This design was run with a modified .lib file in place of the original IHP SG13G2 PDK's. Gate delays, capacitances and power were changed (see the excerpt below), so these are not the results of the original IHP SG13G2. The PDK's .lef, .gds and wire RC files are unchanged.

## config.mk

```make
export PLATFORM = ihp-sg13g2
export DESIGN_NAME = serial_word_deframer
export DESIGN_NICKNAME = d
export VERILOG_FILES = /design/src/rtl/serial_word_deframer.sv
export SDC_FILE = /design/constraint.sdc
export NUM_CORES = 1
export LEC_CHECK = 0
export BUFFER_PORTS_ARGS = -buffer_cell sg13g2_buf_2
export CAP_MARGIN = 20
export CORE_MARGIN = 20
export CORE_UTILIZATION = 42
export DETAILED_ROUTE_END_ITERATION = 10
export GPL_ROUTABILITY_DRIVEN = 0
export LIB_FILES = /design/modified/sg13g2_stdcell_typ_1p20V_25C.lib
export PLACE_DENSITY = 0.72
export SLEW_MARGIN = 20
export SYNTH_ARGS = -nofsm -noshare
export SYNTH_HDL_FRONTEND = slang
export SYNTH_SLANG_ARGS = --single-unit
export TNS_END_PERCENT = 5
```

## constraint.sdc

```tcl
create_clock -name clk -period 1.5 [get_ports clk]
set_input_delay 0.375 -clock clk [delete_from_list [all_inputs] [get_ports clk]]
set_output_delay 0.375 -clock clk [all_outputs]
set_load 0.02 [all_outputs]
```

## src/rtl/serial_word_deframer.sv

```systemverilog
// serial_word_deframer
//   Hunts a serial bit stream for SYNC_PATTERN. After a match, the next WORD_W
//   bits are assembled MSB first into a word. The word goes downstream through
//   a single holding register with a valid/ready handshake.
//
//   Optional feature macro: DEFRAMER_PARITY_CHECK_EN
//     Adds a PARITY state that consumes one even-parity bit after the data.
//     A bad-parity word is discarded and parity_err pulses for one cycle.
//
// Ports:
//   clk         - clock; all state changes on its rising edge
//   rst_n       - asynchronous active-low reset
//   bit_in      - serial data bit
//   bit_valid   - bit_in is consumed only while this is high
//   word_out    - assembled word; held stable while word_valid=1
//   word_valid  - holding register is occupied
//   word_ready  - downstream takes word_out when word_valid && word_ready
//   sync_locked - high while collecting data (and parity) bits
//   overflow    - one-cycle pulse when a completed word is dropped
//   parity_err  - (parity build only) one-cycle pulse on a parity mismatch
module serial_word_deframer #(
  parameter int unsigned       WORD_W       = 8,
  parameter int unsigned       SYNC_W       = 8,
  parameter logic [SYNC_W-1:0] SYNC_PATTERN = 8'hA5
) (
  input  logic              clk,
  input  logic              rst_n,
  input  logic              bit_in,
  input  logic              bit_valid,
  output logic [WORD_W-1:0] word_out,
  output logic              word_valid,
  input  logic              word_ready,
  output logic              sync_locked,
  output logic              overflow
`ifdef DEFRAMER_PARITY_CHECK_EN
  ,
  output logic              parity_err
`endif
);

  localparam int unsigned HCW = $clog2(SYNC_W + 1);
  localparam int unsigned BCW = $clog2(WORD_W);

  typedef enum logic [1:0] {S_HUNT, S_DATA, S_PARITY} state_e;

  state_e            state_q, state_d;
  logic [SYNC_W-1:0] sr_q, sr_d;
  logic [HCW-1:0]    hunt_q, hunt_d;
  logic [BCW-1:0]    bcnt_q, bcnt_d;
  logic [WORD_W-1:0] data_q, data_d;
  logic [WORD_W-1:0] word_q, word_d;
  logic              valid_q, valid_d;
  logic              ovf_q, ovf_d;
`ifdef DEFRAMER_PARITY_CHECK_EN
  logic              perr_q, perr_d;
`endif

  logic [SYNC_W-1:0] sr_shift;
  logic [HCW:0]      hunt_inc;
  logic              complete;
  logic              load;
  logic [WORD_W-1:0] cand;

  // State register
  always_ff @(posedge clk or negedge rst_n) begin
    if (!rst_n) begin
      state_q <= S_HUNT;
      sr_q    <= '0;
      hunt_q  <= '0;
      bcnt_q  <= '0;
      data_q  <= '0;
      word_q  <= '0;
      valid_q <= 1'b0;
      ovf_q   <= 1'b0;
`ifdef DEFRAMER_PARITY_CHECK_EN
      perr_q  <= 1'b0;
`endif
    end else begin
      state_q <= state_d;
      sr_q    <= sr_d;
      hunt_q  <= hunt_d;
      bcnt_q  <= bcnt_d;
      data_q  <= data_d;
      word_q  <= word_d;
      valid_q <= valid_d;
      ovf_q   <= ovf_d;
`ifdef DEFRAMER_PARITY_CHECK_EN
      perr_q  <= perr_d;
`endif
    end
  end

  // Next-state logic
  always_comb begin
    state_d  = state_q;
    sr_d     = sr_q;
    hunt_d   = hunt_q;
    bcnt_d   = bcnt_q;
    data_d   = data_q;
    word_d   = word_q;
    ovf_d    = 1'b0;
`ifdef DEFRAMER_PARITY_CHECK_EN
    perr_d   = 1'b0;
`endif
    complete = 1'b0;
    cand     = data_q;
    sr_shift = {sr_q[SYNC_W-2:0], bit_in};
    hunt_inc = {1'b0, hunt_q} + (HCW+1)'(1);

    if (bit_valid) begin
      case (state_q)
        S_HUNT: begin
          sr_d   = sr_shift;
          hunt_d = (hunt_q == HCW'(SYNC_W)) ? hunt_q : hunt_q + HCW'(1);
          // Require a full window of received bits, so zeroed reset history
          // cannot form a false match.
          if ((sr_shift == SYNC_PATTERN) && (hunt_inc >= (HCW+1)'(SYNC_W))) begin
            state_d = S_DATA;
            bcnt_d  = '0;
          end
        end
        S_DATA: begin
          data_d = {data_q[WORD_W-2:0], bit_in};
          bcnt_d = bcnt_q + BCW'(1);
          if (bcnt_q == BCW'(WORD_W - 1)) begin
            bcnt_d = '0;
`ifdef DEFRAMER_PARITY_CHECK_EN
            state_d = S_PARITY;
`else
            state_d  = S_HUNT;
            sr_d     = '0;
            hunt_d   = '0;
            complete = 1'b1;
            cand     = {data_q[WORD_W-2:0], bit_in};
`endif
          end
        end
`ifdef DEFRAMER_PARITY_CHECK_EN
        S_PARITY: begin
          state_d = S_HUNT;
          sr_d    = '0;
          hunt_d  = '0;
          bcnt_d  = '0;
          // Even parity: data bits plus parity bit must XOR to zero.
          if (^{data_q, bit_in}) begin
            perr_d = 1'b1;
          end else begin
            complete = 1'b1;
            cand     = data_q;
          end
        end
`endif
        default: state_d = S_HUNT;
      endcase
    end

    // A load can coincide with a drain, which keeps word_valid high with no bubble.
    load = complete && (!valid_q || word_ready);
    if (complete && !load) ovf_d = 1'b1;
    if (load) word_d = cand;

    if (load)                       valid_d = 1'b1;
    else if (valid_q && word_ready) valid_d = 1'b0;
    else                            valid_d = valid_q;
  end

  // Output logic
  always_comb begin
    word_out    = word_q;
    word_valid  = valid_q;
    overflow    = ovf_q;
    sync_locked = (state_q != S_HUNT);
`ifdef DEFRAMER_PARITY_CHECK_EN
    parity_err  = perr_q;
`endif
  end

endmodule

```

## ihp-sg13g2_excerpts/config.mk

```make
# Excerpt of ihp-sg13g2/config.mk
# A value set with ?= is a default, which the design's own settings replace.
export DONT_USE_CELLS += \
sg13g2_lgcp_1 \
sg13g2_sighold \
sg13g2_slgcp_1 \
sg13g2_dfrbp_2
export IO_PLACER_V ?= Metal2
export IO_PLACER_H ?= Metal3
export CORE_MARGIN ?= 17.5
export PLACE_DENSITY ?= 0.65
export MIN_ROUTING_LAYER    ?= Metal2
export MAX_ROUTING_LAYER    ?= Metal5
```

## ihp-sg13g2_excerpts/tech.lef

```lef
# Excerpt of ihp-sg13g2/lef/sg13g2_tech.lef
LAYER Metal1
  TYPE ROUTING ;
  DIRECTION HORIZONTAL ;
  PITCH 0.42 ;
  WIDTH 0.16 ;
END Metal1
LAYER Metal2
  TYPE ROUTING ;
  DIRECTION VERTICAL ;
  PITCH 0.48 ;
  WIDTH 0.20 ;
END Metal2
LAYER Metal3
  TYPE ROUTING ;
  DIRECTION HORIZONTAL ;
  PITCH 0.42 ;
  WIDTH 0.20 ;
END Metal3
LAYER Metal4
  TYPE ROUTING ;
  DIRECTION VERTICAL ;
  PITCH 0.48 ;
  WIDTH 0.20 ;
END Metal4
LAYER Metal5
  TYPE ROUTING ;
  DIRECTION HORIZONTAL ;
  PITCH 0.42 ;
  WIDTH 0.20 ;
END Metal5
# Excerpt of ihp-sg13g2/lef/sg13g2_stdcell.lef
SITE CoreSite
  CLASS CORE ;
  SIZE 0.48 BY 3.78 ;
END CoreSite
```

## ihp-sg13g2_excerpts/setRC.tcl

```tcl
# Excerpt of ihp-sg13g2/setRC.tcl
# Resistance in kohm and capacitance in pF, per um of wire. Final timing uses extracted values instead.
set_layer_rc -layer Metal2 -resistance 2.53519E-03 -capacitance 1.69121E-04
set_layer_rc -layer Metal3 -resistance 1.54329E-03 -capacitance 1.82832E-04
set_layer_rc -layer Metal4 -resistance 6.31424E-04 -capacitance 1.66454E-04
set_layer_rc -layer Metal5 -resistance 6.84051E-04 -capacitance 8.57431E-05
set_wire_rc -signal -resistance 2.07259E-03 -capacitance 1.73072E-04
set_wire_rc -clock -resistance 2.48603E-03 -capacitance 1.44812E-04
```

## ihp-sg13g2_excerpts/modified/cells.lib

```liberty
/* Modified .lib (not the original IHP SG13G2 values) */
/* An excerpt, not the whole library; the values are the modified ones that the flow read. It holds,
   for a selection of cell families, the type with the most total area after synthesis of the first
   run. It also covers part of the worst setup path after layout of the first run. Delay tables are
   given for some arcs of that path, cut to the rows and columns near its slews and loads. Of an
   arc's conditions, only those that set its delay on the path are kept. Further tables are
   examples, with their first few index points only. Everything else is left out. */
/* /design/modified/sg13g2_stdcell_typ_1p20V_25C.lib (modified) */
library (sg13g2_stdcell_typ_1p20V_25C) {
  delay_model : table_lookup;
  capacitive_load_unit (1,pf);
  leakage_power_unit : "1pW";
  time_unit : "1ns";
  voltage_unit : "1V";
  input_threshold_pct_fall : 50;
  input_threshold_pct_rise : 50;
  nom_voltage : 1.2;
  output_threshold_pct_fall : 50;
  output_threshold_pct_rise : 50;
  slew_lower_threshold_pct_fall : 20;
  slew_lower_threshold_pct_rise : 20;
  slew_upper_threshold_pct_fall : 80;
  slew_upper_threshold_pct_rise : 80;
  power_lut_template (POWER_7x7ds1) {
    variable_1 : input_transition_time;
    variable_2 : total_output_net_capacitance;
  }
  lu_table_template (TIMING_DELAY_7x7ds1) {
    variable_1 : input_net_transition;
    variable_2 : total_output_net_capacitance;
  }
  power_lut_template (passive_POWER_7x1ds1) {
    variable_1 : input_transition_time;
  }
  cell (sg13g2_a21o_1) {
    area : 12.7008;
    cell_leakage_power : 126.637;
    pin (X) {
      direction : "output";
      function : "((A1*A2)+B1)";
      max_capacitance : 0.3;
      timing () {
        related_pin : "A1";
        timing_sense : positive_unate;
        timing_type : combinational;
        cell_rise (TIMING_DELAY_7x7ds1) {
          index_1 ("0.0186, 0.0966");
          index_2 ("0.001, 0.0234");
          values ( \
            "0.0589612, 0.110566", \
            "0.0851494, 0.136845" \
          );
        }
      }
    }
    pin (A1) {
      direction : "input";
      capacitance : 0.00274476;
    }
    pin (A2) {
      direction : "input";
      capacitance : 0.00283541;
    }
    pin (B1) {
      direction : "input";
      capacitance : 0.00265795;
    }
  }
  cell (sg13g2_and3_1) {
    area : 12.7008;
    cell_leakage_power : 85.064;
    pin (X) {
      direction : "output";
      function : "(A*B*C)";
      max_capacitance : 0.3;
      timing () {
        related_pin : "B";
        timing_sense : positive_unate;
        timing_type : combinational;
        cell_fall (TIMING_DELAY_7x7ds1) {
          index_1 ("0.0966, 0.174");
          index_2 ("0.001, 0.0234");
          values ( \
            "0.0799484, 0.125727", \
            "0.0988751, 0.145984" \
          );
        }
      }
    }
    pin (A) {
      direction : "input";
      capacitance : 0.00281465;
    }
    pin (B) {
      direction : "input";
      capacitance : 0.002791;
    }
    pin (C) {
      direction : "input";
      capacitance : 0.00279995;
    }
  }
  cell (sg13g2_buf_1) {
    area : 7.2576;
    pin (X) {
      direction : "output";
      function : "A";
      max_capacitance : 0.3;
      timing () {
        related_pin : "A";
        timing_sense : positive_unate;
        timing_type : combinational;
        cell_rise (TIMING_DELAY_7x7ds1) {
          index_1 ("0.174, 0.3294, 0.6408");
          index_2 ("0.001, 0.0234");
          values ( \
            "0.0871819, 0.143454", \
            "0.111643, 0.170271", \
            "0.144527, 0.209167" \
          );
        }
      }
    }
    pin (A) {
      direction : "input";
      capacitance : 0.00248973;
    }
  }
  cell (sg13g2_buf_8) {
    area : 23.5872;
    cell_leakage_power : 484.883;
    pin (X) {
      direction : "output";
      function : "A";
      max_capacitance : 2.4;
    }
    pin (A) {
      direction : "input";
      capacitance : 0.00942236;
    }
  }
  cell (sg13g2_dfrbpq_1) {
    area : 48.9888;
    cell_leakage_power : 275.679;
    pin (Q) {
      direction : "output";
      function : "IQ";
      max_capacitance : 0.3;
      timing () {
        related_pin : "CLK";
        timing_sense : non_unate;
        timing_type : rising_edge;
        cell_fall (TIMING_DELAY_7x7ds1) {
          index_1 ("0.0186, 0.0966, 0.174");
          index_2 ("0.0234, 0.039, 0.0648");
          values ( \
            "0.225847, 0.263229, 0.324928", \
            "0.266601, 0.304131, 0.365797", \
            "0.293876, 0.331365, 0.393011" \
          );
        }
      }
    }
    pin (CLK) {
      direction : "input";
      capacitance : 0.00340671;
      internal_power () {
        rise_power (passive_POWER_7x1ds1) {
          index_1 ("0.0186, 0.0966, 0.174");
          values ( \
            "0.0121515, 0.0117266, 0.0117556" \
          );
        }
      }
    }
    pin (D) {
      direction : "input";
      capacitance : 0.00174613;
    }
    pin (RESET_B) {
      direction : "input";
      capacitance : 0.00625659;
    }
    ff (IQ,IQN) {
      clear : "RESET_B'";
      clocked_on : "CLK";
      next_state : "D";
    }
  }
  cell (sg13g2_inv_1) {
    area : 5.4432;
    cell_leakage_power : 27.7214;
    pin (Y) {
      direction : "output";
      function : "!(A)";
      max_capacitance : 0.3;
      timing () {
        related_pin : "A";
        timing_sense : negative_unate;
        timing_type : combinational;
        cell_rise (TIMING_DELAY_7x7ds1) {
          index_1 ("0.0186, 0.0966");
          index_2 ("0.001, 0.0234, 0.039");
          values ( \
            "0.0193308, 0.0798031, 0.120449", \
            "0.0374434, 0.119736, 0.162001" \
          );
        }
      }
    }
    pin (A) {
      direction : "input";
      capacitance : 0.00335492;
    }
  }
  cell (sg13g2_mux2_1) {
    area : 18.144;
    cell_leakage_power : 137.95;
    pin (X) {
      direction : "output";
      function : "(!S*A0)+(S*A1)";
      max_capacitance : 0.3;
      timing () {
        related_pin : "A0";
        timing_sense : positive_unate;
        timing_type : combinational;
        cell_rise (TIMING_DELAY_7x7ds1) {
          index_1 ("0.0186, 0.0966, 0.174");
          index_2 ("0.001, 0.0234");
          values ( \
            "0.0692086, 0.131073", \
            "0.100319, 0.162475", \
            "0.121489, 0.184428" \
          );
        }
      }
      internal_power () {
        related_pin : "S";
        rise_power (POWER_7x7ds1) {
          index_1 ("0.0186, 0.0966");
          index_2 ("0.001, 0.0234");
          values ( \
            "0.011709, 0.0122", \
            "0.0115912, 0.0120573" \
          );
        }
      }
    }
    pin (A0) {
      direction : "input";
      capacitance : 0.00333666;
    }
    pin (A1) {
      direction : "input";
      capacitance : 0.00346153;
    }
    pin (S) {
      direction : "input";
      capacitance : 0.00606037;
    }
  }
  cell (sg13g2_nand2_1) {
    area : 7.2576;
    cell_leakage_power : 58.4968;
    pin (Y) {
      direction : "output";
      function : "!(A*B)";
      max_capacitance : 0.3;
      timing () {
        related_pin : "B";
        timing_sense : negative_unate;
        timing_type : combinational;
        cell_fall (TIMING_DELAY_7x7ds1) {
          index_1 ("0.0186, 0.0966");
          index_2 ("0.001, 0.0234");
          values ( \
            "0.030503, 0.111512", \
            "0.0519341, 0.143602" \
          );
        }
      }
      internal_power () {
        related_pin : "B";
        rise_power (POWER_7x7ds1) {
          index_1 ("0.0186, 0.0966, 0.174");
          index_2 ("0.001, 0.0234");
          values ( \
            "0.00201406, 0.00216639", \
            "0.00185655, 0.00202584", \
            "0.00197667, 0.00196217" \
          );
        }
      }
    }
    pin (A) {
      direction : "input";
      capacitance : 0.00360741;
    }
    pin (B) {
      direction : "input";
      capacitance : 0.00372265;
    }
  }
  cell (sg13g2_nor3_1) {
    area : 9.072;
    cell_leakage_power : 54.1979;
    pin (Y) {
      direction : "output";
      function : "!(A+B+C)";
      max_capacitance : 0.3;
      timing () {
        related_pin : "A";
        timing_sense : negative_unate;
        timing_type : combinational;
        cell_rise (TIMING_DELAY_7x7ds1) {
          index_1 ("0.0186, 0.0966");
          index_2 ("0.001, 0.0234, 0.039");
          values ( \
            "0.0913523, 0.327966, 0.490449", \
            "0.121785, 0.360551, 0.523543" \
          );
        }
      }
    }
    pin (A) {
      direction : "input";
      capacitance : 0.00322175;
    }
    pin (B) {
      direction : "input";
      capacitance : 0.00323382;
    }
    pin (C) {
      direction : "input";
      capacitance : 0.00310167;
    }
  }
  cell (sg13g2_o21ai_1) {
    area : 9.072;
    cell_leakage_power : 53.1888;
    pin (Y) {
      direction : "output";
      function : "!((A1+A2)*B1)";
      max_capacitance : 0.3;
      timing () {
        related_pin : "A2";
        timing_sense : negative_unate;
        timing_type : combinational;
        cell_rise (TIMING_DELAY_7x7ds1) {
          index_1 ("0.0186, 0.0966");
          index_2 ("0.039, 0.0648, 0.108");
          values ( \
            "0.330211, 0.51113, 0.813199", \
            "0.36691, 0.54795, 0.850715" \
          );
        }
      }
      timing () {
        related_pin : "B1";
        timing_sense : negative_unate;
        timing_type : combinational;
        when : "(!A1 * A2)";
        cell_rise (TIMING_DELAY_7x7ds1) {
          index_1 ("0.0186, 0.0966");
          index_2 ("0.001, 0.0234, 0.039");
          values ( \
            "0.0267355, 0.10594, 0.159274", \
            "0.0509918, 0.150201, 0.204695" \
          );
        }
      }
    }
    pin (A1) {
      direction : "input";
      capacitance : 0.00431558;
    }
    pin (A2) {
      direction : "input";
      capacitance : 0.00427597;
    }
    pin (B1) {
      direction : "input";
      capacitance : 0.00410833;
    }
  }
}
```

(results with the modified .lib)
# Word-level counts from Yosys, hierarchy flattened
# Cells that the tools add are included.
[word_totals] ff_bits=34 latch_bits=0 ram_bits=0 romBits=0 input_bits=5 output_inout_bits=11 wordCells=55 memories=0
[op_classes] addsub=3 mul=0 div=0 n_lt_le_gt_ge=1 n_eq_ne=7 n_shift=0 n_mux=20 n_bitwise=0 reduce_logical=16
[ops] cell="8-bit 2-to-1 mux" n=3
[ops] cell="7-bit case mux with 2 select lines" n=1
[ops] cell="3-bit AND reduction" n=3
[ops] cell="8-bit == test (second input constant)" n=1
[ops] cell="4-bit 2-to-1 mux" n=2
[ops] cell="4-bit case mux with 2 select lines" n=1
[ops] cell="7-bit 2-to-1 mux" n=1
[ops] cell="1-bit 2-to-1 mux" n=6
[ops] cell="3-bit 2-to-1 mux" n=2
[ops] cell="2-bit != test (second input constant)" n=3
[ops] cell="3-bit case mux with 2 select lines" n=1
[ops] cell="2-bit nonzero test" n=3
[ops] cell="4-bit by 1-bit adder with 5-bit output (second input constant)" n=1
[ops] cell="5-bit by 4-bit greater-or-equal comparator with 1-bit output (second input constant)" n=1
[ops] cell="4-bit by 1-bit adder with 4-bit output (second input constant)" n=1
[ops] cell="4-bit == test (second input constant)" n=1
[ops] cell="1-bit logical AND" n=4
[ops] cell="2-bit 2-to-1 mux" n=2
[ops] cell="2-bit case mux with 2 select lines" n=1
[ops] cell="4-bit AND reduction" n=1
[ops] cell="3-bit by 1-bit adder with 3-bit output (second input constant)" n=1
[ops] cell="3-bit == test (second input constant)" n=1
[ops] cell="2-bit by 1-bit == test with 1-bit output (second input constant)" n=1
[ops] cell="1-bit logical NOT" n=2
[ops] cell="3 further kinds" n=3

# Logic depth before layout (Yosys ltp)
# Gate-level depths: netlist of the first run.
[depth] ltp_word=8 depth_mapped=7 ltp_nobuf=4

# Worst setup path after synthesis of the first run
# OpenSTA, ideal clock, no wires.
[synth_path] kind="input to register" from="in bit_valid" to="reg word_q[0], in the netlist word_out[0]" setup_ns=0.131 t_arrival_ns=0.918 t_required_ns=1.369 path_slack_ns=0.451 stages=7 path_buffers=3 cell_sequence="buf_8 and2_2 buf_8 nand2_2 nor2b_2 buf_8 mux2_1"
[synth_via] elab_chain_len=2 word_cells_on_any_way=3 cone_classes="2 x mux; 1 x reduce/logical"
[synth_rtl] item="from (decl)" line_no="29" source="input logic bit_valid,"
[synth_rtl] item="1-bit 2-to-1 mux" line_no="110" source="if (bit_valid) begin"
[synth_rtl] item="1-bit logical AND" line_no="158" source="load = complete && (!valid_q || word_ready);"
[synth_rtl] item="to (signal assigned)" line_no="84" source="word_q <= word_d;"
[synth_rtl] item="to (decl)" line_no="51" source="logic [WORD_W-1:0] word_q, word_d;"
# Several ways; a longest one is shown, not always the timed one.
# A chain may end at the register's enable or synchronous reset.

# Worst setup path after layout of the first run
[layout_path] from="reg bcnt_q[0]" to="reg sr_q[1]"
[layout_via] elab_chain_len=3
[layout_rtl] item="from (decl)" line_no="49" source="logic [BCW-1:0] bcnt_q, bcnt_d;"
[layout_rtl] item="from (signal assigned)" line_no="82" source="bcnt_q <= bcnt_d;"
[layout_rtl] item="3-bit == test" line_no="125" source="if (bcnt_q == BCW'(WORD_W - 1)) begin"
[layout_rtl] item="2-bit != test (no source line)"
[layout_rtl] item="3-bit AND reduction (no source line)"
[layout_rtl] item="to (signal assigned)" line_no="80" source="sr_q <= sr_d;"
[layout_rtl] item="to (decl)" line_no="47" source="logic [SYNC_W-1:0] sr_q, sr_d;"
# Every way passes these cells.

# Use of the excerpt's cells after synthesis of the first run
[synth_cells_by_type] cell_type="dfrbpq_1" n=32 area_um2=1567.6
[synth_cells_by_type] cell_type="mux2_1" n=15 area_um2=272.2
[synth_cells_by_type] cell_type="nand2_1" n=16 area_um2=116.1
[synth_cells_by_type] cell_type="o21ai_1" n=11 area_um2=99.8
[synth_cells_by_type] cell_type="buf_8" n=3 area_um2=70.8
[synth_cells_by_type] cell_type="a21o_1" n=5 area_um2=63.5
[synth_cells_by_type] cell_type="inv_1" n=11 area_um2=59.9
[synth_cells_by_type] cell_type="nor3_1" n=3 area_um2=27.2
[synth_cells_by_type] cell_type="and3_1" n=1 area_um2=12.7
[synth_cells_by_type] cell_type="other types (13)" n=25 area_um2=261.2
[synth_cells_by_type] cell_type="all cells" n=122 area_um2=2551.0

# Worst setup path after layout of the first run, arc by arc
# With extracted wires. A load is pins plus wire; the timer also models wire resistance, so a delay can differ from the table's value at that load.
[layout_path_start] kind="register to register" launch_clock_arrival_ns=0.1849
[layout_path_arcs] cell_type="dfrbpq_1" arc="CLK to Q" edges="rise to fall" wire_delay_in_ns=0.0000 input_transition_ns=0.0336 output_load_pF=0.0282 arc_delay_ns=0.2449
[layout_path_arcs] cell_type="and3_1" arc="B to X" edges="fall to fall" wire_delay_in_ns=0.0004 input_transition_ns=0.0994 output_load_pF=0.0191 arc_delay_ns=0.1176
[layout_path_arcs] cell_type="o21ai_1" arc="A2 to Y" edges="fall to rise" wire_delay_in_ns=0.0002 input_transition_ns=0.0547 output_load_pF=0.0435 arc_delay_ns=0.3778
[layout_path_arcs] cell_type="buf_1" arc="A to X" edges="rise to rise" wire_delay_in_ns=0.0011 input_transition_ns=0.4553 output_load_pF=0.0189 arc_delay_ns=0.1737
[layout_path_arcs] cell_type="nand2_1" arc="B to Y" edges="rise to fall" wire_delay_in_ns=0.0001 input_transition_ns=0.0766 output_load_pF=0.0055 arc_delay_ns=0.0644
[layout_path_arcs] cell_type="o21ai_1" arc="B1 to Y" edges="fall to rise" wire_delay_in_ns=0.0000 input_transition_ns=0.0454 output_load_pF=0.0030 arc_delay_ns=0.0428
[layout_path_end] t_arrival_ns=1.2079 t_required_ns=1.5354 path_slack_ns=0.3276

(results with the modified .lib)
==> metrics.yaml, run 1 <==
run_status:
  status: "finished, final reports clean"
setup_path:
  path_class: "flip-flop to flip-flop"
  start_kind: "flip-flop"
  path_max_fanout: 8
  critPathCaptureType: "flip-flop"
  required_ns: 1.54
  arrival_ns: 1.21
finish:
  seqCellArea_um2: 1570
  layout.cells.non_filler: 151
  syn_to_final_growth_pct: 10.2
  fillers: 312
  multiInputGateArea_um2: 844
  finish.net_count: 158
  layout-drive-gt1-share_pct: 19.2
  antenna_cells: 0
floorplanning:
  die_area_um2: 13900
  rows: 19
  chipWidth_um: 118
  num_tap_cells: 0
  ios: 16
  dieHeight_um: 118
  core_um2: 5580
  start_util_pct: 45.7
clock_tree:
  cts-root-buf: "buf_4"
  cts_tree: "done"
  ctsResizeCount: 0
  cts.path.max_buffers: 2
  clkLatencyLatePin_ns: 0.18
  clkTransAtPathRegs_ns: 0.03
  cts_hold_buf: 0
  numClockSinks: 32
  cts_buffers: 9
  cts.htree.levels: 3
  post-cts-setup-buffers: 0
timing:
  rsz0062_at_grt: "false"
  fmax_mhz: 853
  skew_ns: 0.00343
  finalSetupTns_ns: 0
  period_needed_ns: 1.17
  setup_viol: 0
  drv_fanout: 0
  worst_pin_slew_ns: 0.455
  hold_viol: 0
  relSlewSlack_pct: 81.8
  maxSlewViolCount: 0
  fin_crit_sh_pct: 78.2
yosys:
  synth_cell_type_count: 22
  synthCells: 122
  synth_nets: 127
  netlist.area_leader.share_pct: 61.5
  synth.area.top_cells: "dfrbpq_1 (61%), mux2_1 (11%), nand2_1 (4.6%), o21ai_1 (3.9%), buf_8 (2.8%)"
  synth_most_common_cell: "dfrbpq_1"
  syn_avg_cell_area_um2: 20.9
  netlist_area_um2: 2550
  yosysWarnings: 1
  ys.flop_type: "dfrbpq_1"
  yosys_register_bits: 32
  ys_seq_area_share_pct: 61.5
  ys_top_cells_by_count: "dfrbpq_1 (32), nand2_1 (16), mux2_1 (15)"
  yosys.area.top_type: "dfrbpq_1"
worst_hold_path:
  holdCritPathClass: "flip-flop to flip-flop"
grt:
  grt_pass1_vias: 956
  antenna_found_initial: 0
  grt_pass1_wl_um: 6110
  grt_use_total_pct: 4.23
  grt_max_degree: 9
  grt_overflow: 0
place:
  port_buffers: 15
  place_inst: 142
  dp_hpwl_um: 2810
power:
  p_int_mw: 2.51
  seqPwrFrac_pct: 62.6
  p_switching_uw: 710
  vdd_ir_drop_max_mv: 7.93
  power_frac_clock_pct: 16.3
  power_density_nw_per_um2: 1150
  power.leakage_nw: 100
  combinationalPowerShare_pct: 21.1
  power.total_mw: 3.22
  swShare_pct: 22.1
route:
  wl_um: 3730
  drt_iter0_drc: 45
  wire_per_inst_um: 24.7
  dr.pass1.iters: 4
  via_per_inst: 6.03
  vias: 911
  drc_errors: 0
  ant_nets: 0
run:
  drv_cap: 0
## final timing paths
check                                           start                       to  slack, ns  depth (start not counted)
worst max-delay path            bcnt_q[0]$_DFFE_PN0P_      sr_q[1]$_DFFE_PN0P_       0.33                          5
worst min-delay path              sr_q[6]$_DFFE_PN0P_      sr_q[6]$_DFFE_PN0P_       0.31                          2
worst max register to register  bcnt_q[0]$_DFFE_PN0P_      sr_q[1]$_DFFE_PN0P_       0.33                          5
worst min register to register    sr_q[6]$_DFFE_PN0P_      sr_q[6]$_DFFE_PN0P_       0.31                          2
max in group asynchronous                       rst_n  word_out[1]$_DFFE_PN0P_       0.72                          3
min in group asynchronous                       rst_n    bcnt_q[1]$_DFFE_PN0P_       0.41                          1
## power groups by stage
stage               Combinational (mW)  Clock [mW]  Sequential, mW
finish                           0.681       0.525            2.01
global route                     0.743       0.578            2.05
CTS                              0.692       0.537            2.02
detailed placement               0.689           0            2.03
global placement                 0.662           0            2.02
floorplan                        0.448           0            2.05
## final cells by class
class                   count  area share, %
multi-input cells          75           30.0
clock buffers               9           4.65
repair buffers             24           7.42
flip-flops and latches     32           55.8
inverters                  11           2.13
## state kept, by name, indices dropped and copies added, names as in the netlist
register    flops
word_out        8
data_q          7
sr_q            7
hunt_q          4
bcnt_q          3
overflow        1
state_q         1
word_valid      1
## metrics by stage
stage	setup slack (ns)	util [%]	cell area, um2	hold WS (ns)
3_3_place_gp	0.312	48.0	2680	0.295
2_1_floorplan	0.451	-	2550	0.286
4_1_cts	0.326	50.3	2810	0.315
6_report	0.328	50.3	2810	0.309
3_5_place_dp	0.270	48.0	2680	0.305
5_1_grt	0.238	50.3	2810	0.335
## routing by layer
layer	track usage [%]	wire, um	vias to the layer above	share of wire, %
Metal5	0	0	-	0
Metal4	0	52	0	1.4
Metal3	6.06	1600	10	43
Metal2	11.6	2080	398	56
Metal1	-	-	503	-
## placed cells by master, fill, tap and decap left out, types with 3 or more instances in the layout
master / instances
nand2b_1: 6
buf_4: 10
nand3b_1: 3
nand2_1: 16
inv_1: 11
nor3_1: 3
buf_2: 15
a21o_1: 5
o21ai_1: 11
a21oi_1: 6
mux2_1: 15
buf_1: 8
dfrbpq_1: 32
## cell families (layout without fill, tap and decap cells)
group	Yosys count	count (layout)	synth area share (%)
compound gates	23	23	8.96
buf+inv	15	44	5.48
flops	32	32	61.5
mux	15	15	10.7
simple gates	37	37	13.4
## worst max-delay path, stage by stage, from the launching register on
cell and delay, ns:
dfrbpq_1 0.24, and3_1 0.12, o21ai_1 0.38, buf_1 0.17
nand2_1 0.06, o21ai_1 0.04
No activity file was read; power rests on OpenSTA's default activity.
==> run 2, diff against run 1 <==
Clock period 1.5 ns to 1.1 ns, I/O delays scaled along.
(results with the modified .lib)
==> metrics.yaml, run 2 (synthesis gave the netlist of run 1 again) <==
run_status:
  status: "finished, final reports clean"
route:
  dr.pass1.iters: 4  # unchanged
  wl_um: 3650  # -2.2%
  drc_errors: 0  # unchanged
  drt_iter0_drc: 53  # +18%
  ant_nets: 0  # unchanged
  via_per_inst: 6.12  # +1.4%
  vias: 930  # +2.1%
  wire_per_inst_um: 24.0  # -2.8%
timing:
  period_needed_ns: 0.999  # -0.173 ns
  fmax_mhz: 1000  # +17%
  rsz0062_at_grt: "false"
  relSlewSlack_pct: 89.5  # +7.7 points
  setup_viol: 0  # unchanged
  maxSlewViolCount: 0  # unchanged
  fin_crit_sh_pct: 90.8  # +13 points
  worst_pin_slew_ns: 0.262  # -0.193 ns
  hold_viol: 0  # unchanged
  whs_ns: 0.289  # -0.0204 ns
  skew_ns: 0.00511  # +0.00168 ns
  drv_fanout: 0  # unchanged
  finalSetupTns_ns: 0  # unchanged
clock_tree:
  cts.htree.levels: 3  # unchanged
  post-cts-setup-buffers: 0  # unchanged
  ctsResizeCount: 0  # unchanged
  clkLatencyLatePin_ns: 0.19  # about the same
  cts_hold_buf: 0  # unchanged
  clkTransAtPathRegs_ns: 0.03  # about the same
  numClockSinks: 32  # unchanged
  cts_buffers: 9  # unchanged
  cts-root-buf: "buf_4"
  cts_tree: "done"
  cts.path.max_buffers: 2  # unchanged
place:
  port_buffers: 15  # unchanged
  dp_hpwl_um: 2780  # -1.1%
  place_inst: 143  # +0.70%
finish:
  final_common_cell: "dfrbpq_1"
  final_cell_mix: "dfrbpq_1 (32), buf_2 (18), nand2_1 (16)"
  fin_util_pct: 50.8  # +0.52 points
  layout-drive-gt1-share_pct: 21.7  # +2.5 points
  largest_register_ffs: 8  # unchanged
  layout.cells.non_filler: 152  # +0.66%
  antenna_cells: 0  # unchanged
  syn_to_final_growth_pct: 11.3
  finish.net_count: 159  # +0.63%
power:
  power.total_mw: 4.41  # +37%
  power.leakage_nw: 99.4  # -0.98%
  vdd_ir_drop_max_mv: 8.00  # +0.80%
  power_density_nw_per_um2: 1550  # +35%
run:
  drv_cap: 0  # unchanged
floorplanning:
  start_util_pct: 45.7  # unchanged
  die_area_um2: 13900  # unchanged
  dieHeight_um: 118  # unchanged
  ios: 16  # unchanged
  chipWidth_um: 118  # unchanged
  core_um2: 5580  # unchanged
  num_tap_cells: 0  # unchanged
  rows: 19  # unchanged
grt:
  grt_pass1_vias: 1005  # +5.1%
  grt_pass1_wl_um: 6080  # -0.59%
  grt_overflow: 0  # unchanged
  grt_use_total_pct: 4.11  # -0.12 points
  grt_max_degree: 9  # unchanged
  antenna_found_initial: 0  # unchanged
setup_path:
  arrival_ns: 1.03  # -0.18 ns
  start_kind: "flip-flop"
  path_class: "flip-flop to flip-flop"
  path_max_fanout: 8  # unchanged
  critPathCaptureType: "flip-flop"
  required_ns: 1.13  # -0.41 ns
worst_hold_path:
  holdCritPathClass: "input port to flip-flop"
==> run 2: final timing paths <==
kind	from	end	slack, ns	depth (start not counted)
setup / recovery	bcnt_q[1]$_DFFE_PN0P_	sr_q[2]$_DFFE_PN0P_	0.10	5
hold / removal	bit_in	word_out[0]$_DFFE_PN0P_	0.29	2
setup reg to reg	bcnt_q[1]$_DFFE_PN0P_	sr_q[2]$_DFFE_PN0P_	0.10	5
hold reg to reg	word_out[4]$_DFFE_PN0P_	word_out[4]$_DFFE_PN0P_	0.32	1
max in group asynchronous	rst_n	word_out[0]$_DFFE_PN0P_	0.49	2
min in group asynchronous	rst_n	sr_q[3]$_DFFE_PN0P_	0.32	1
==> run 2: area by class of cell <==
type | instances | area, um2
repair buffers | 25 | 238
clock buffers | 9 | 131
inverters | 11 | 59.9
fillers | 315 | 2750
multi-input cells | 75 | 844
flip-flops and latches | 32 | 1570
==> run 2: layer usage <==
metal	share of wire [%]	GRT usage (%)	wire length, um
Metal2	56	10.4	2040
Metal5	0	0	0
Metal3	43	6.52	1570
Metal4	1.2	0	45
==> run 2: critical path, cell delays in order, from the launching register on <==
cell	delay [ns]
dfrbpq_1	0.25
and3_1	0.12
o21ai_1	0.20
buf_2	0.16
nand2_1	0.07
o21ai_1	0.05
==> run 2: through the flow <==
stage / instance area, um2 / worst slack (ns)
after global placement: 2710 / 0.0925
after floorplan: 2550 / 0.133
after detailed placement: 2710 / 0.0896
final: 2840 / 0.101
after global routing: 2840 / 0.0153
after CTS: 2840 / 0.0976
==> run 2: power by group <==
group	total, mW	switching, mW	internal, mW
logic	0.957	0.437	0.520
clock network	0.712	0.283	0.428
registers	2.74	0.247	2.49
total	4.41	0.968	3.44
==> run 3, diff against run 2 <==
Settings changed: PLACE_DENSITY 0.72 to not set, PLACE_DENSITY_LB_ADDON set to 0.1.
(results with the modified .lib)
==> metrics.yaml, run 3 (synthesis gave the netlist of run 1 again) <==
run_status:
  status: "finished, final reports clean"
worst_hold_path:
  hold_depth: 2  # unchanged
  holdCritPathClass: "input port to flip-flop"
  hold_end: "word_out[0]$_DFFE_PN0P_"
  min_from: "bit_in"
power:
  seqPwrFrac_pct: 62.7  # +0.6 points
  p_switching_uw: 968  # about the same
  power.total_mw: 4.40  # -0.21%
  vdd_ir_drop_max_mv: 12.8  # +60%
  combinationalPowerShare_pct: 21.0  # -0.7 points
  power_density_nw_per_um2: 1550  # about the same
  power_frac_clock_pct: 16.3  # +0.2 points
  p_int_mw: 3.43  # -0.27%
  swShare_pct: 22.0  # +0.044 points
  power.leakage_nw: 98.7  # -0.72%
place:
  dp_hpwl_um: 2780  # +0.10%
  placed_cell_area_um2: 2710  # -0.13%
  place_inst: 145  # +1.4%
  dp_slack_ns: 0.103  # +0.0132 ns
  port_buffers: 15  # unchanged
finish:
  layout.cells.non_filler: 154  # +1.3%
  final_common_cell: "dfrbpq_1"
  final_cell_mix: "dfrbpq_1 (32), buf_2 (17), nand2_1 (16)"
  largest_register_ffs: 8  # unchanged
  finish.net_count: 161  # +1.3%
  syn_to_final_growth_pct: 11.2
  stdcell_area_um2: 2840  # -0.13%
  antenna_cells: 0  # unchanged
  seqCellArea_um2: 1570  # unchanged
  fillers: 325  # +3.2%
  fin_util_pct: 50.8  # -0.065 points
  layout-drive-gt1-share_pct: 20.1  # -1.6 points
  multiInputGateArea_um2: 844  # unchanged
clock_tree:
  cts_buffers: 9  # unchanged
  cts_tree: "done"
  cts-root-buf: "buf_4"
  ctsResizeCount: 0  # unchanged
  numClockSinks: 32  # unchanged
  post-cts-setup-buffers: 0  # unchanged
  cts_hold_buf: 0  # unchanged
  clkLatencyLatePin_ns: 0.18  # about the same
  cts.htree.levels: 3  # unchanged
  clkTransAtPathRegs_ns: 0.03  # about the same
  cts.path.max_buffers: 2  # unchanged
floorplanning:
  num_tap_cells: 0  # unchanged
  core_um2: 5580  # unchanged
  chipWidth_um: 118  # unchanged
  ios: 16  # unchanged
  rows: 19  # unchanged
  start_util_pct: 45.7  # unchanged
  dieHeight_um: 118  # unchanged
  die_area_um2: 13900  # unchanged
grt:
  grt_overflow: 0  # unchanged
  grt_max_degree: 9  # unchanged
  grt_pass1_wl_um: 6100  # +0.36%
  grt_pass1_vias: 960  # -4.5%
  antenna_found_initial: 0  # unchanged
  grt_use_total_pct: 4.14  # +0.029 points
setup_path:
  path_class: "flip-flop to flip-flop"
  reg2reg_to: "word_out[3]$_DFFE_PN0P_"
  start_kind: "flip-flop"
  r2r_slack_ns: 0.14  # +0.04 ns
  arrival_ns: 1.02  # about the same
  path_max_fanout: 8  # unchanged
  r2r_start: "bcnt_q[0]$_DFFE_PN0P_"
  critPathCaptureType: "flip-flop"
  r2r_cells: 5  # unchanged
  required_ns: 1.16  # +0.03 ns
  cp-startpoint: "bcnt_q[0]$_DFFE_PN0P_"
route:
  dr.pass1.iters: 4  # unchanged
  wire_per_inst_um: 24.1  # +0.40%
  vias: 917  # -1.4%
  wl_um: 3710  # +1.7%
  drt_iter0_drc: 29  # -45%
  via_per_inst: 5.95  # -2.7%
  ant_nets: 0  # unchanged
  drc_errors: 0  # unchanged
timing:
  skew_ns: 0.00229  # -0.00282 ns
  fin_crit_sh_pct: 87.5  # -3.4 points
  relSlewSlack_pct: 91.7  # +2.2 points
  setup_viol: 0  # unchanged
  worst_pin_slew_ns: 0.207  # -0.0551 ns
  finalWorstSetupSlack_ns: 0.138  # +0.0370 ns
  hold_viol: 0  # unchanged
  rsz0062_at_grt: "false"
  maxSlewViolCount: 0  # unchanged
  whs_ns: 0.281  # -0.00804 ns
  finalSetupTns_ns: 0  # unchanged
  period_needed_ns: 0.962  # -0.0370 ns
  drv_fanout: 0  # unchanged
  fmax_mhz: 1040  # +3.8%
run:
  drv_cap: 0  # unchanged
## run 3: worst max path at each step
stage	to	slack [ns]	cells past startpoint
after floorplan	word_out[0]$_DFFE_PN0P_	0.13	6
after global placement	bcnt_q[0]$_DFFE_PN0P_	0.12	5
after detailed placement	bcnt_q[0]$_DFFE_PN0P_	0.10	5
after CTS	word_out[3]$_DFFE_PN0P_	0.13	5
after global routing	word_out[3]$_DFFE_PN0P_	0.08	5
final	word_out[3]$_DFFE_PN0P_	0.14	5
## run 3: worst max-delay path, stage by stage (launching register included)
cell      delay [ns]
dfrbpq_1        0.27
and3_1          0.16
nand2_2         0.08
nor2b_2         0.06
buf_4           0.12
mux2_1          0.15
## run 3: routing by layer
metal | wire [um] | vias to the layer above | share of wire [%] | GRT usage, %
Metal1 | - | 503 | - | -
Metal2 | 2000 | 405 | 54 | 10.5
Metal3 | 1670 | 9 | 45 | 6.55
Metal4 | 45 | 0 | 1.2 | 0
Metal5 | 0 | - | 0 | 0
## run 3: power groups by stage
stage	clock network (mW)	logic [mW]	registers [mW]
final	0.716	0.924	2.76
after global routing	0.777	1.01	2.81
after CTS	0.731	0.939	2.76
after detailed placement	0	0.938	2.78
after global placement	0	0.926	2.76
after floorplan	0	0.611	2.79
## run 3: layout make-up
class | instances | share of cell area [%]
clock buffers | 9 | 4.61
inverters | 11 | 2.11
multi-input cells | 75 | 29.8
flip-flops and latches | 32 | 55.3
repair buffers | 27 | 8.25
